This run uses the IHP SG13G2 PDK with a modified .lib file. The gates' delay, capacitance and power values were changed, so the results differ from those of the original IHP SG13G2. The other PDK files (.lef, .gds, wire RC) are unchanged.

==> src/rtl/codec_tdm_link.sv <==
// Codec TDM128 link: bit/frame clock generation, 4-slot serialiser and
// deserialiser, power-down sequencing and a per-frame strobe for the DSP side.
// Handshake: there is no back-pressure. frame_strobe is a one-cycle valid
// that marks new sample_out* values and the consumption of sample_in*.
module codec_tdm_link #(
    parameter int W           = 16,
    parameter int PDN_FRAMES  = 4,
    parameter int WAKE_FRAMES = 8
) (
    input  logic         clk_256fs,
    input  logic         rst,
    input  logic [W-1:0] sample_in0,
    input  logic [W-1:0] sample_in1,
    input  logic [W-1:0] sample_in2,
    input  logic [W-1:0] sample_in3,
    output logic [W-1:0] sample_out0,
    output logic [W-1:0] sample_out1,
    output logic [W-1:0] sample_out2,
    output logic [W-1:0] sample_out3,
    output logic         frame_strobe,
    output logic         running,
    output logic         pdn,
    output logic         bick,
    output logic         lrck,
    output logic         sdout,
    input  logic         sdin
);
    localparam int MAX_FRAMES = (PDN_FRAMES > WAKE_FRAMES) ? PDN_FRAMES : WAKE_FRAMES;
    localparam int FRM_W      = (MAX_FRAMES > 1) ? $clog2(MAX_FRAMES) : 1;
    localparam logic [5:0] W6     = 6'(W);
    localparam logic [4:0] K_LAST = 5'(W - 1);

    typedef enum logic [1:0] {ST_HOLD, ST_WAKE, ST_RUN} state_t;

    state_t             state_q;
    logic [FRM_W-1:0]   frm_q;
    logic               pdn_q;
    logic               running_q;

    logic [7:0]         cnt_q;
    logic [7:0]         cnt_d;
    logic               bick_q;
    logic               lrck_q;
    logic               sdout_q;
    logic               strobe_q;
    logic [127:0]       tx_q;
    logic [127:0]       tx_load;
    logic [W-1:0]       rx_buf_q [4];
    logic [W-1:0]       out_q [4];

    logic               frame_end;
    logic               run_d;
    logic [1:0]         slot;
    logic [4:0]         k;
    logic [W-1:0]       bit_mask;

    // Left-justify a sample inside its 32-bit slot, zero-filling the tail.
    function automatic logic [31:0] slot_word(input logic [W-1:0] s);
        logic [31:0] t;
        t = '0;
        t[31 -: W] = s;
        return t;
    endfunction

    // Frame position decode: slot = b[6:5], bit-in-slot k = b[4:0].
    assign cnt_d     = cnt_q + 8'd1;
    assign frame_end = (cnt_q == 8'hFF);
    assign slot      = cnt_q[7:6];
    assign k         = cnt_q[5:1];
    assign bit_mask  = W'(1) << (K_LAST - k);

    // RUN as it will be after this edge; the frame that enters RUN is
    // already loaded, strobed and published.
    assign run_d = (state_q == ST_RUN) ||
                   (state_q == ST_WAKE && frame_end && frm_q == FRM_W'(WAKE_FRAMES - 1));

    // Outgoing frame image, slot 0 MSB at bit 127; zeros until RUN.
    assign tx_load = run_d ? {slot_word(sample_in0), slot_word(sample_in1),
                              slot_word(sample_in2), slot_word(sample_in3)} : '0;

    // Startup sequencer: counts frame ends in HOLD, then WAKE, then parks in RUN.
    always_ff @(posedge clk_256fs) begin
        if (rst) begin
            state_q   <= ST_HOLD;
            frm_q     <= '0;
            pdn_q     <= 1'b0;
            running_q <= 1'b0;
        end else if (frame_end) begin
            unique case (state_q)
                ST_HOLD: begin
                    if (frm_q == FRM_W'(PDN_FRAMES - 1)) begin
                        state_q <= ST_WAKE;
                        frm_q   <= '0;
                        pdn_q   <= 1'b1;
                    end else begin
                        frm_q <= frm_q + 1'b1;
                    end
                end
                ST_WAKE: begin
                    if (frm_q == FRM_W'(WAKE_FRAMES - 1)) begin
                        state_q   <= ST_RUN;
                        frm_q     <= '0;
                        running_q <= 1'b1;
                    end else begin
                        frm_q <= frm_q + 1'b1;
                    end
                end
                default: ;
            endcase
        end
    end

    // Clock generation, serialiser, deserialiser and sample publication.
    always_ff @(posedge clk_256fs) begin
        if (rst) begin
            cnt_q    <= '0;
            bick_q   <= 1'b0;
            lrck_q   <= 1'b1;
            sdout_q  <= 1'b0;
            strobe_q <= 1'b0;
            tx_q     <= '0;
            for (int i = 0; i < 4; i++) begin
                rx_buf_q[i] <= '0;
                out_q[i]    <= '0;
            end
        end else begin
            cnt_q    <= cnt_d;
            bick_q   <= cnt_d[0];
            lrck_q   <= ~cnt_d[7];
            strobe_q <= frame_end && run_d;
            // sdin is taken on the edge that raises bick; only the left-justified
            // W-bit window of each slot is kept.
            if (!cnt_q[0] && ({1'b0, k} < W6)) begin
                rx_buf_q[slot] <= sdin ? (rx_buf_q[slot] | bit_mask)
                                       : (rx_buf_q[slot] & ~bit_mask);
            end
            // sdout changes on bick falling; the frame image is loaded at cnt==255.
            if (frame_end) begin
                sdout_q <= tx_load[127];
                tx_q    <= {tx_load[126:0], 1'b0};
                if (run_d) begin
                    for (int i = 0; i < 4; i++) begin
                        out_q[i] <= rx_buf_q[i];
                    end
                end
            end else if (cnt_q[0]) begin
                sdout_q <= tx_q[127];
                tx_q    <= {tx_q[126:0], 1'b0};
            end
        end
    end

    assign sample_out0  = out_q[0];
    assign sample_out1  = out_q[1];
    assign sample_out2  = out_q[2];
    assign sample_out3  = out_q[3];
    assign frame_strobe = strobe_q;
    assign running      = running_q;
    assign pdn          = pdn_q;
    assign bick         = bick_q;
    assign lrck         = lrck_q;
    assign sdout        = sdout_q;
endmodule

==> config.mk <==
export PLATFORM = ihp-sg13g2
export DESIGN_NAME = codec_tdm_link
export DESIGN_NICKNAME = d
export VERILOG_FILES = /design/src/rtl/codec_tdm_link.sv
export SDC_FILE = /design/constraint.sdc
export NUM_CORES = 1
export LEC_CHECK = 0
export ABC_AREA = 1
export BUFFER_PORTS_ARGS = -buffer_cell sg13g2_buf_2
export CAP_MARGIN = 5
export CORE_ASPECT_RATIO = 1.4
export CORE_MARGIN = 25
export CORE_UTILIZATION = 45
export CTS_BUF_LIST = sg13g2_buf_4 sg13g2_buf_8
export DETAILED_ROUTE_END_ITERATION = 7
export GPL_ROUTABILITY_DRIVEN = 0
export LIB_FILES = /design/modified/sg13g2_stdcell_typ_1p20V_25C.lib
export PLACE_DENSITY = 0.68
export SKIP_LAST_GASP = 1
export SYNTH_ARGS = -nofsm -noshare
export SYNTH_HDL_FRONTEND = slang
export SYNTH_SLANG_ARGS = --single-unit
==> constraint.sdc <==
create_clock -name clk_256fs -period 2.3 [get_ports clk_256fs]
set_clock_uncertainty 0.1 [all_clocks]
set_input_delay 0.23 -clock clk_256fs [delete_from_list [all_inputs] [get_ports clk_256fs]]
set_output_delay 0.23 -clock clk_256fs [all_outputs]
set_load 0.03 [all_outputs]
==> ihp-sg13g2_excerpts/config.mk <==
# From ihp-sg13g2/config.mk (excerpt)
# The design's config.mk overrides what is set with ?=.
export DONT_USE_CELLS += \
sg13g2_lgcp_1 \
sg13g2_sighold \
sg13g2_slgcp_1 \
sg13g2_dfrbp_2
export IO_PLACER_V ?= Metal2
export IO_PLACER_H ?= Metal3
export CORE_MARGIN ?= 17.5
export PLACE_DENSITY ?= 0.65
export MIN_ROUTING_LAYER    ?= Metal2
export MAX_ROUTING_LAYER    ?= Metal5
==> ihp-sg13g2_excerpts/tech.lef <==
# From ihp-sg13g2/lef/sg13g2_tech.lef (excerpt)
LAYER Metal1
  TYPE ROUTING ;
  DIRECTION HORIZONTAL ;
  PITCH 0.42 ;
  WIDTH 0.16 ;
END Metal1
LAYER Metal2
  TYPE ROUTING ;
  DIRECTION VERTICAL ;
  PITCH 0.48 ;
  WIDTH 0.20 ;
END Metal2
LAYER Metal3
  TYPE ROUTING ;
  DIRECTION HORIZONTAL ;
  PITCH 0.42 ;
  WIDTH 0.20 ;
END Metal3
LAYER Metal4
  TYPE ROUTING ;
  DIRECTION VERTICAL ;
  PITCH 0.48 ;
  WIDTH 0.20 ;
END Metal4
LAYER Metal5
  TYPE ROUTING ;
  DIRECTION HORIZONTAL ;
  PITCH 0.42 ;
  WIDTH 0.20 ;
END Metal5
# From ihp-sg13g2/lef/sg13g2_stdcell.lef (excerpt)
SITE CoreSite
  CLASS CORE ;
  SIZE 0.48 BY 3.78 ;
END CoreSite
==> ihp-sg13g2_excerpts/setRC.tcl <==
# From ihp-sg13g2/setRC.tcl (excerpt)
# Resistance in kohm and capacitance in pF, per um of wire. Final timing uses extracted values instead.
set_layer_rc -layer Metal2 -resistance 2.53519E-03 -capacitance 1.69121E-04
set_layer_rc -layer Metal3 -resistance 1.54329E-03 -capacitance 1.82832E-04
set_layer_rc -layer Metal4 -resistance 6.31424E-04 -capacitance 1.66454E-04
set_layer_rc -layer Metal5 -resistance 6.84051E-04 -capacitance 8.57431E-05
set_wire_rc -signal -resistance 2.07259E-03 -capacitance 1.73072E-04
set_wire_rc -clock -resistance 2.48603E-03 -capacitance 1.44812E-04
==> ihp-sg13g2_excerpts/modified/cells.lib <==
/* Modified .lib (not the original IHP SG13G2 values) */
/* Excerpt of the modified library that the flow read. It holds, for a selection of cell families,
   the type with the most total area after synthesis. Some cells of the worst setup path after
   layout are included. Some of that path's arcs have their delay table, with only the index points
   near the path's slews and loads. The other tables are samples, cut to their first index points.
   Other cells, attributes and tables are omitted. */
/* /design/modified/sg13g2_stdcell_typ_1p20V_25C.lib (modified) */
library (sg13g2_stdcell_typ_1p20V_25C) {
  delay_model : table_lookup;
  capacitive_load_unit (1,pf);
  leakage_power_unit : "1pW";
  time_unit : "1ns";
  voltage_unit : "1V";
  nom_voltage : 1.2;
  power_lut_template (POWER_7x7ds1) {
    variable_1 : input_transition_time;
    variable_2 : total_output_net_capacitance;
  }
  lu_table_template (TIMING_DELAY_7x7ds1) {
    variable_1 : input_net_transition;
    variable_2 : total_output_net_capacitance;
  }
  power_lut_template (passive_POWER_7x1ds1) {
    variable_1 : input_transition_time;
  }
  cell (sg13g2_a21oi_1) {
    area : 9.072;
    cell_leakage_power : 72.1205;
    pin (Y) {
      direction : "output";
      function : "!((A1*A2)+B1)";
      max_capacitance : 0.3;
      timing () {
        related_pin : "A1";
        timing_sense : negative_unate;
        timing_type : combinational;
        cell_rise (TIMING_DELAY_7x7ds1) {
          index_1 ("0.0186, 0.0966, 0.174");
          index_2 ("0.001, 0.0234");
          values ( \
            "0.0881912, 0.335962", \
            "0.136578, 0.396985", \
            "0.163065, 0.44829" \
          );
        }
      }
    }
    pin (A1) {
      direction : "input";
      capacitance : 0.00277281;
    }
    pin (A2) {
      direction : "input";
      capacitance : 0.00280553;
    }
    pin (B1) {
      direction : "input";
      capacitance : 0.00264803;
    }
  }
  cell (sg13g2_buf_1) {
    area : 7.2576;
    cell_leakage_power : 65.087;
    pin (X) {
      direction : "output";
      function : "A";
      max_capacitance : 0.3;
      timing () {
        related_pin : "A";
        timing_sense : positive_unate;
        timing_type : combinational;
        cell_fall (TIMING_DELAY_7x7ds1) {
          index_1 ("0.0966, 0.174");
          index_2 ("0.001, 0.0234, 0.039, 0.0648");
          values ( \
            "0.0965939, 0.160614, 0.200106, 0.265013", \
            "0.119126, 0.184714, 0.22433, 0.28941" \
          );
        }
      }
    }
    pin (A) {
      direction : "input";
      capacitance : 0.0024671;
    }
  }
  cell (sg13g2_dfrbpq_1) {
    area : 48.9888;
    cell_leakage_power : 536.042;
    pin (Q) {
      direction : "output";
      function : "IQ";
      max_capacitance : 0.3;
      timing () {
        related_pin : "CLK";
        timing_sense : non_unate;
        timing_type : rising_edge;
        cell_rise (TIMING_DELAY_7x7ds1) {
          index_1 ("0.0186, 0.0966, 0.174");
          index_2 ("0.0234, 0.039");
          values ( \
            "0.292454, 0.349631", \
            "0.342807, 0.400137", \
            "0.37653, 0.433846" \
          );
        }
      }
    }
    pin (CLK) {
      direction : "input";
      capacitance : 0.00268659;
      internal_power () {
        rise_power (passive_POWER_7x1ds1) {
          index_1 ("0.0186, 0.0966, 0.174");
          values ( \
            "0.0107154, 0.0103407, 0.0103663" \
          );
        }
      }
    }
    pin (D) {
      direction : "input";
      capacitance : 0.00137703;
    }
    pin (RESET_B) {
      direction : "input";
      capacitance : 0.00493406;
    }
    ff (IQ,IQN) {
      clear : "RESET_B'";
      clocked_on : "CLK";
      next_state : "D";
    }
  }
  cell (sg13g2_inv_1) {
    area : 5.4432;
    cell_leakage_power : 54.1828;
    pin (Y) {
      direction : "output";
      function : "!(A)";
      max_capacitance : 0.3;
      timing () {
        related_pin : "A";
        timing_sense : negative_unate;
        timing_type : combinational;
        cell_rise (TIMING_DELAY_7x7ds1) {
          index_1 ("0.0186, 0.0966, 0.174");
          index_2 ("0.001, 0.0234, 0.039");
          values ( \
            "0.0248833, 0.102725, 0.155046", \
            "0.0481984, 0.154129, 0.208534", \
            "0.0598458, 0.194846, 0.255597" \
          );
        }
      }
    }
    pin (A) {
      direction : "input";
      capacitance : 0.00389973;
    }
  }
  cell (sg13g2_nand2_1) {
    area : 7.2576;
    cell_leakage_power : 58.4968;
    pin (Y) {
      direction : "output";
      function : "!(A*B)";
      max_capacitance : 0.3;
      timing () {
        related_pin : "A";
        timing_sense : negative_unate;
        timing_type : combinational;
        cell_fall (TIMING_DELAY_7x7ds1) {
          index_1 ("0.0186, 0.0966, 0.174");
          index_2 ("0.001, 0.0234");
          values ( \
            "0.0343702, 0.141522", \
            "0.0603416, 0.188783", \
            "0.0749809, 0.229366" \
          );
        }
      }
      internal_power () {
        related_pin : "B";
        rise_power (POWER_7x7ds1) {
          index_1 ("0.0186, 0.0966");
          index_2 ("0.001, 0.0234, 0.039");
          values ( \
            "0.00272377, 0.00292979, 0.00289532", \
            "0.00251076, 0.00273971, 0.00274696" \
          );
        }
      }
    }
    pin (A) {
      direction : "input";
      capacitance : 0.00271277;
    }
    pin (B) {
      direction : "input";
      capacitance : 0.00279943;
    }
  }
  cell (sg13g2_nand3_1) {
    area : 9.072;
    pin (Y) {
      direction : "output";
      function : "!(A*B*C)";
      max_capacitance : 0.3;
      timing () {
        related_pin : "A";
        timing_sense : negative_unate;
        timing_type : combinational;
        cell_rise (TIMING_DELAY_7x7ds1) {
          index_1 ("0.0186, 0.0966, 0.174, 0.3294");
          index_2 ("0.001, 0.0234");
          values ( \
            "0.0292052, 0.101901", \
            "0.0561954, 0.1509", \
            "0.0695884, 0.189836", \
            "0.087174, 0.250507" \
          );
        }
      }
      timing () {
        related_pin : "C";
        timing_sense : negative_unate;
        timing_type : combinational;
        cell_fall (TIMING_DELAY_7x7ds1) {
          index_1 ("0.0966, 0.174, 0.3294");
          index_2 ("0.001, 0.0234");
          values ( \
            "0.0944979, 0.25509", \
            "0.113873, 0.285209", \
            "0.140504, 0.336789" \
          );
        }
      }
    }
    pin (A) {
      direction : "input";
      capacitance : 0.00270698;
    }
    pin (B) {
      direction : "input";
      capacitance : 0.00282892;
    }
    pin (C) {
      direction : "input";
      capacitance : 0.00280042;
    }
  }
  cell (sg13g2_nor2_1) {
    area : 7.2576;
    cell_leakage_power : 74.6312;
    pin (Y) {
      direction : "output";
      function : "!(A+B)";
      max_capacitance : 0.3;
      timing () {
        related_pin : "B";
        timing_sense : negative_unate;
        timing_type : combinational;
        cell_fall (TIMING_DELAY_7x7ds1) {
          index_1 ("0.0966, 0.174, 0.3294");
          index_2 ("0.001, 0.0234, 0.039");
          values ( \
            "0.0539956, 0.149726, 0.196489", \
            "0.0681795, 0.192696, 0.247735", \
            "0.0860865, 0.256949, 0.327882" \
          );
        }
      }
      internal_power () {
        related_pin : "B";
        rise_power (POWER_7x7ds1) {
          index_1 ("0.0186, 0.0966, 0.174");
          index_2 ("0.001, 0.0234, 0.039");
          values ( \
            "0.00259791, 0.00308382, 0.00308673", \
            "0.00250089, 0.00278923, 0.00283054", \
            "0.0026801, 0.00276351, 0.00278565" \
          );
        }
      }
    }
    pin (A) {
      direction : "input";
      capacitance : 0.00276702;
    }
    pin (B) {
      direction : "input";
      capacitance : 0.00265634;
    }
  }
  cell (sg13g2_nor2_2) {
    area : 10.8864;
    pin (Y) {
      direction : "output";
      function : "!(A+B)";
      max_capacitance : 0.3;
      timing () {
        related_pin : "A";
        timing_sense : negative_unate;
        timing_type : combinational;
        cell_rise (TIMING_DELAY_7x7ds1) {
          index_1 ("0.174, 0.3294");
          index_2 ("0.001, 0.0234");
          values ( \
            "0.093238, 0.200913", \
            "0.110802, 0.248104" \
          );
        }
      }
    }
    pin (A) {
      direction : "input";
      capacitance : 0.00528102;
    }
    pin (B) {
      direction : "input";
      capacitance : 0.00509993;
    }
  }
  cell (sg13g2_o21ai_1) {
    area : 9.072;
    cell_leakage_power : 96.2464;
    pin (Y) {
      direction : "output";
      function : "!((A1+A2)*B1)";
      max_capacitance : 0.3;
      timing () {
        related_pin : "A1";
        timing_sense : negative_unate;
        timing_type : combinational;
        cell_rise (TIMING_DELAY_7x7ds1) {
          index_1 ("0.0186, 0.0966");
          index_2 ("0.001, 0.0234");
          values ( \
            "0.115636, 0.386875", \
            "0.164953, 0.442935" \
          );
        }
      }
    }
    pin (A1) {
      direction : "input";
      capacitance : 0.00340527;
    }
    pin (A2) {
      direction : "input";
      capacitance : 0.00337401;
    }
    pin (B1) {
      direction : "input";
      capacitance : 0.00324173;
    }
  }
  cell (sg13g2_or2_1) {
    area : 9.072;
    cell_leakage_power : 87.3202;
    pin (X) {
      direction : "output";
      function : "(A+B)";
      max_capacitance : 0.3;
      timing () {
        related_pin : "A";
        timing_sense : positive_unate;
        timing_type : combinational;
        cell_rise (TIMING_DELAY_7x7ds1) {
          index_1 ("0.0186, 0.0966, 0.174");
          index_2 ("0.001, 0.0234");
          values ( \
            "0.069331, 0.150479", \
            "0.115042, 0.196834", \
            "0.144521, 0.227383" \
          );
        }
      }
    }
    pin (A) {
      direction : "input";
      capacitance : 0.00330813;
    }
    pin (B) {
      direction : "input";
      capacitance : 0.00307814;
    }
  }
  cell (sg13g2_tiehi) {
    area : 7.2576;
    cell_leakage_power : 41.8076;
    pin (L_HI) {
      direction : "output";
      function : "1";
    }
  }
}
Results with the modified .lib:
# The excerpt's cells in the synthesized netlist
synth_cells_by_type:
  columns: ["cell_type", "n", "total_area_um2"]
  rows:
  - ["dfrbpq_1", 257, 12590.1]
  - ["nand2_1", 624, 4528.7]
  - ["nor2_1", 179, 1299.1]
  - ["nand3_1", 139, 1261.0]
  - ["o21ai_1", 66, 598.8]
  - ["inv_1", 93, 506.2]
  - ["buf_1", 58, 420.9]
  - ["nor2_2", 5, 54.4]
  - ["a21oi_1", 4, 36.3]
  - ["or2_1", 1, 9.1]
  - ["tiehi", 1, 7.3]
  - ["types not in the excerpt (9)", 169, 1761.8]
  - ["total", 1596, 23073.7]

# Worst setup path after layout, arc by arc
# Loads are pin plus wire capacitance. Wire resistance can move a delay away from a plain table lookup.
layout_launch:
  path_type: "register to register"
  launch_clock_arrival_ns: 0.3361
layout_arcs:
  columns: ["cell_type", "pins", "edge_in_out", "wire_delay_in_ns", "input_transition_ns", "fanout", "load_pF", "cell_delay_ns"]
  rows:
  - ["dfrbpq_1", "CLK->Q", "rise->rise", 0.0000, 0.0351, 6, 0.0237, 0.3039]
  - ["nand3_1", "C->Y", "rise->fall", 0.0003, 0.1347, 2, 0.0118, 0.1836]
  - ["buf_1", "A->X", "fall->fall", 0.0001, 0.1395, 3, 0.0122, 0.1414]
  - ["nor2_2", "B->Y", "fall->rise", 0.0001, 0.0552, 3, 0.0117, 0.0954]
  - ["nand3_1", "A->Y", "rise->fall", 0.0001, 0.0861, 3, 0.0158, 0.1853]
  - ["nor2_2", "A->Y", "fall->rise", 0.0002, 0.1784, 4, 0.0210, 0.1902]
  - ["nor2_1", "B->Y", "rise->fall", 0.0002, 0.1468, 5, 0.0215, 0.1674]
  - ["buf_1", "A->X", "fall->fall", 0.0002, 0.1322, 8, 0.0345, 0.1993]
  - ["buf_1", "A->X", "fall->fall", 0.0009, 0.1276, 8, 0.0314, 0.1902]
  - ["nand3_1", "A->Y", "fall->rise", 0.0003, 0.1170, 1, 0.0056, 0.0806]
  - ["nand2_1", "A->Y", "rise->fall", 0.0001, 0.0658, 1, 0.0038, 0.0648]
layout_capture:
  arrival_time_ns: 2.1407
  required_ns: 2.3786
  slack_ns: 0.2379

Results with the modified .lib:
==> impl_metrics.toml <==
[logic_synthesis]
synth_compound_area_share_pct = 2.75
synth_comb_area_leader = "simple AND/OR/NAND/NOR gates"
syn_avg_cell_area_um2 = 14.5
synth_warnings = 1
yosys.area_share.simple_pct = 36.1
synthMuxAreaShare_pct = 0
ys_types = 20
synth_xor_area_share_pct = 0
synth_seq_cells = 257
syn_inst = 1596
yosysSeqAreaShare_pct = 54.6
syn_area_um2 = 23100

[worst_setup_path]
worst-path-buf-inv = 3
path_class = "reg -> reg"
r2r_end = "tx_q[112]$_SDFFE_PP0P_"
critPathTopFamily = "simple AND/OR/NAND/NOR gates"
crit_path_top_delay_cell = "dfrbpq_1"
ff2ff_setup_slack_ns = 0.24
r2r_start = "cnt_q[1]$_SDFF_PP0_"
cp_cell_sequence = "nand3_1 -> buf_1 -> nor2_2 -> nand3_1 -> nor2_2 -> nor2_1 -> buf_1 -> buf_1 -> nand3_1 -> nand2_1"
worstPathMaxFanout = 8
cp.arrival_ns = 2.14
slowest_delay_ns = 0.30
cp.required_ns = 2.38
ff2ff_path_depth = 10
startpoint_type = "register"
worstSetupEndpointType = "register"

[floorplanning]
initial_core_util_pct = 45.8
dieWidth_um = 241
io_pins = 137
tap_cells = 0
die_h_um = 318
die_area_um2 = 76700
row_count = 70
core_region_area_um2 = 50400

[layout]
area_growth_pct = 20.0
fin_nets = 2164
fin_area_um2 = 27700
n_fill_cell = 2948
fin_cells = 2104
drive_gt1_share_pct = 9.98
antenna_cells = 0

[pwr]
p_seq_share_pct = 67.9
power.internal_mw = 7.38
p_comb_share_pct = 4.7
switching_share_pct = 16.4
p_sw_mw = 1.44
ir_drop_mv = 6.69
p_leak_nw = 1120
p_per_area_nw_per_um2 = 319
power_frac_clock_pct = 27.4

[global_routing]
grt_util_all_layers_pct = 7.59
grt_pass1_wl_um = 70100
grt_max_degree = 9
grt_pass1_vias = 11100
gr-total-overflow = 0
antenna_found_initial = 0

[run]
drv_cap = 0

[route]
drt_iter0_drc = 585
via_per_inst = 5.26
wire_per_inst_um = 21.0
routed_wirelength_um = 44100
num_vias = 11100
postRouteAntennaNets = 0
drc = 0
dr.pass1.iters = 4

[clock_tree]
cts_tree = "built"
clkSinkCount = 257
clockBufferDepth = 3
clk_pin_slew_ns = 0.04
cts_made_buffers = 42
cts_root_buf = "buf_8"
clk_latency_ns = 0.34
htree_levels = 3

[sta]
tightest_slew_ns = 0.416
fanout_violations = 0
layout_min_cycle_time_ns = 2.06
max_freq_ghz = 0.485
period_share_pct = 89.7
drv_slew = 0
setup_viol_count_final = 0
hold_viol_final = 0
timing.slew.headroom_pct = 83.4
grt_setup_unrepaired = "true"

[place]
io_buffers = 136
dp_cells = 2050
dp_hpwl_um = 34800
dpl-instance-area_um2 = 26500

[worst_hold_path]
hold_start = "sample_in2[7]"
worst_hold_path.endpoint = "tx_q[56]$_SDFFE_PP0P_"
min_path_cells = 5
hold_path.class = "in -> reg"

[run_status]
run_status = "finished clean"
## cells in the final DEF (no fill, tap or decap)
cell	count
a21oi_1	4
buf_1	154
buf_2	144
buf_4	2
buf_8	53
dfrbpq_1	257
dlygate4sd3_1	1
inv_1	94
inv_4	1
nand2_1	624
nand2b_1	21
nand3_1	139
nand4_1	24
nor2_1	178
nor2_2	6
nor2b_1	4
nor3_1	70
nor3_2	3
nor4_2	1
o21ai_1	66
or2_1	1
tiehi	257
## layout make-up
cell class,instances,area (µm²),share of cell area (%)
clock buffers,49,1160,4.18
clock inverters,2,16.3,0.0590
inverters,93,506,1.83
multi-input cells,1141,8980,32.5
flip-flops and latches,257,12600,45.5
tie cells,257,1870,6.74
repair buffers,305,2560,9.26
## cells by family after synthesis
| family | count (synthesis) |
|---|---|
| and+or+nand+nor | 1071 |
| AOI/OAI and AO/OA | 70 |
| DFF | 257 |
| buffers and inverters | 197 |
| other | 1 |
## power by group through the flow
stage          combinational (mW)  sequential (mW)  clock [mW]
2_1_floorplan               0.286             6.05           0
3_3_place_gp                0.397             6.06           0
3_5_place_dp                0.402             6.06           0
4_1_cts                     0.404             5.99        2.48
5_1_grt                     0.468             5.99        2.64
6_report                    0.411             5.99        2.42
## worst min-delay path, stage by stage
cell and delay [ns]:
buf_2 0.07, inv_1 0.03, nor3_1 0.04, nor2_1 0.07
nor2_1 0.04
## cell usage after synthesis (all sizes together)
cell / count / share of area [%]
nand4: 24 / 1.1
tiehi: 1 / 0.031
dfrbpq: 257 / 55
inv: 93 / 2.2
o21ai: 66 / 2.6
nor2: 184 / 5.9
nor4: 1 / 0.047
or2: 1 / 0.039
nand2b: 21 / 0.83
a21oi: 4 / 0.16
nor3: 73 / 2.9
nor2b: 4 / 0.16
buf: 104 / 4.4
nand3: 139 / 5.5
nand2: 624 / 20
## layer usage
metal   wire length [µm]  GRT usage (%)  vias to the layer above
Metal5                33              0                        -
Metal3             17900           11.0                      248
Metal1                 -              -                     5994
Metal4              1490          0.173                        6
Metal2             24700           20.0                     4818
## how the worst max path moves through the flow
stage	from	endpoint	slack [ns]	cells past startpoint
after floorplan	cnt_q[0]$_SDFF_PP0_	tx_q[113]$_SDFFE_PP0P_	0.47	11
after global placement	frm_q[0]$_SDFFE_PP0P_	tx_q[53]$_SDFFE_PP0P_	0.22	10
after detailed placement	cnt_q[1]$_SDFF_PP0_	tx_q[63]$_SDFFE_PP0P_	0.18	10
after CTS	frm_q[0]$_SDFFE_PP0P_	tx_q[52]$_SDFFE_PP0P_	0.11	10
after global routing	cnt_q[1]$_SDFF_PP0_	tx_q[112]$_SDFFE_PP0P_	-0.007	10
final	cnt_q[1]$_SDFF_PP0_	tx_q[112]$_SDFFE_PP0P_	0.24	10
## what timing repair did
item / in CTS / in global routing
endpoints found under the setup margin: 0 / 36
setup buffers: 0 / 2
gates resized for setup: 0 / 4
hold buffers: 1 / 0
hold endpoints to repair: 1 / 0
## metrics by stage
step	utilization [%]	total power, mW	setup WS (ns)	TNS, ns	hold slack [ns]
final	54.9	8.82	0.238	0	0.0896
after detailed placement	52.5	6.46	0.181	0	0.261
after floorplan	-	6.33	0.475	0	0.249
after global routing	54.9	9.10	-0.00703	-0.00854	0.0648
after global placement	52.5	6.45	0.220	0	0.257
after CTS	54.8	8.87	0.110	0	0.0589
## sequential cells by signal, indices dropped and copies added, names as in the netlist
signal / count
tx_q: 111
out_q: 64
rx_buf_q: 64
cnt_q: 8
frm_q: 3
state_q: 2
frame_strobe: 1
lrck: 1
pdn: 1
running: 1
sdout: 1
Note: power is estimated with default switching activity, not from simulation.
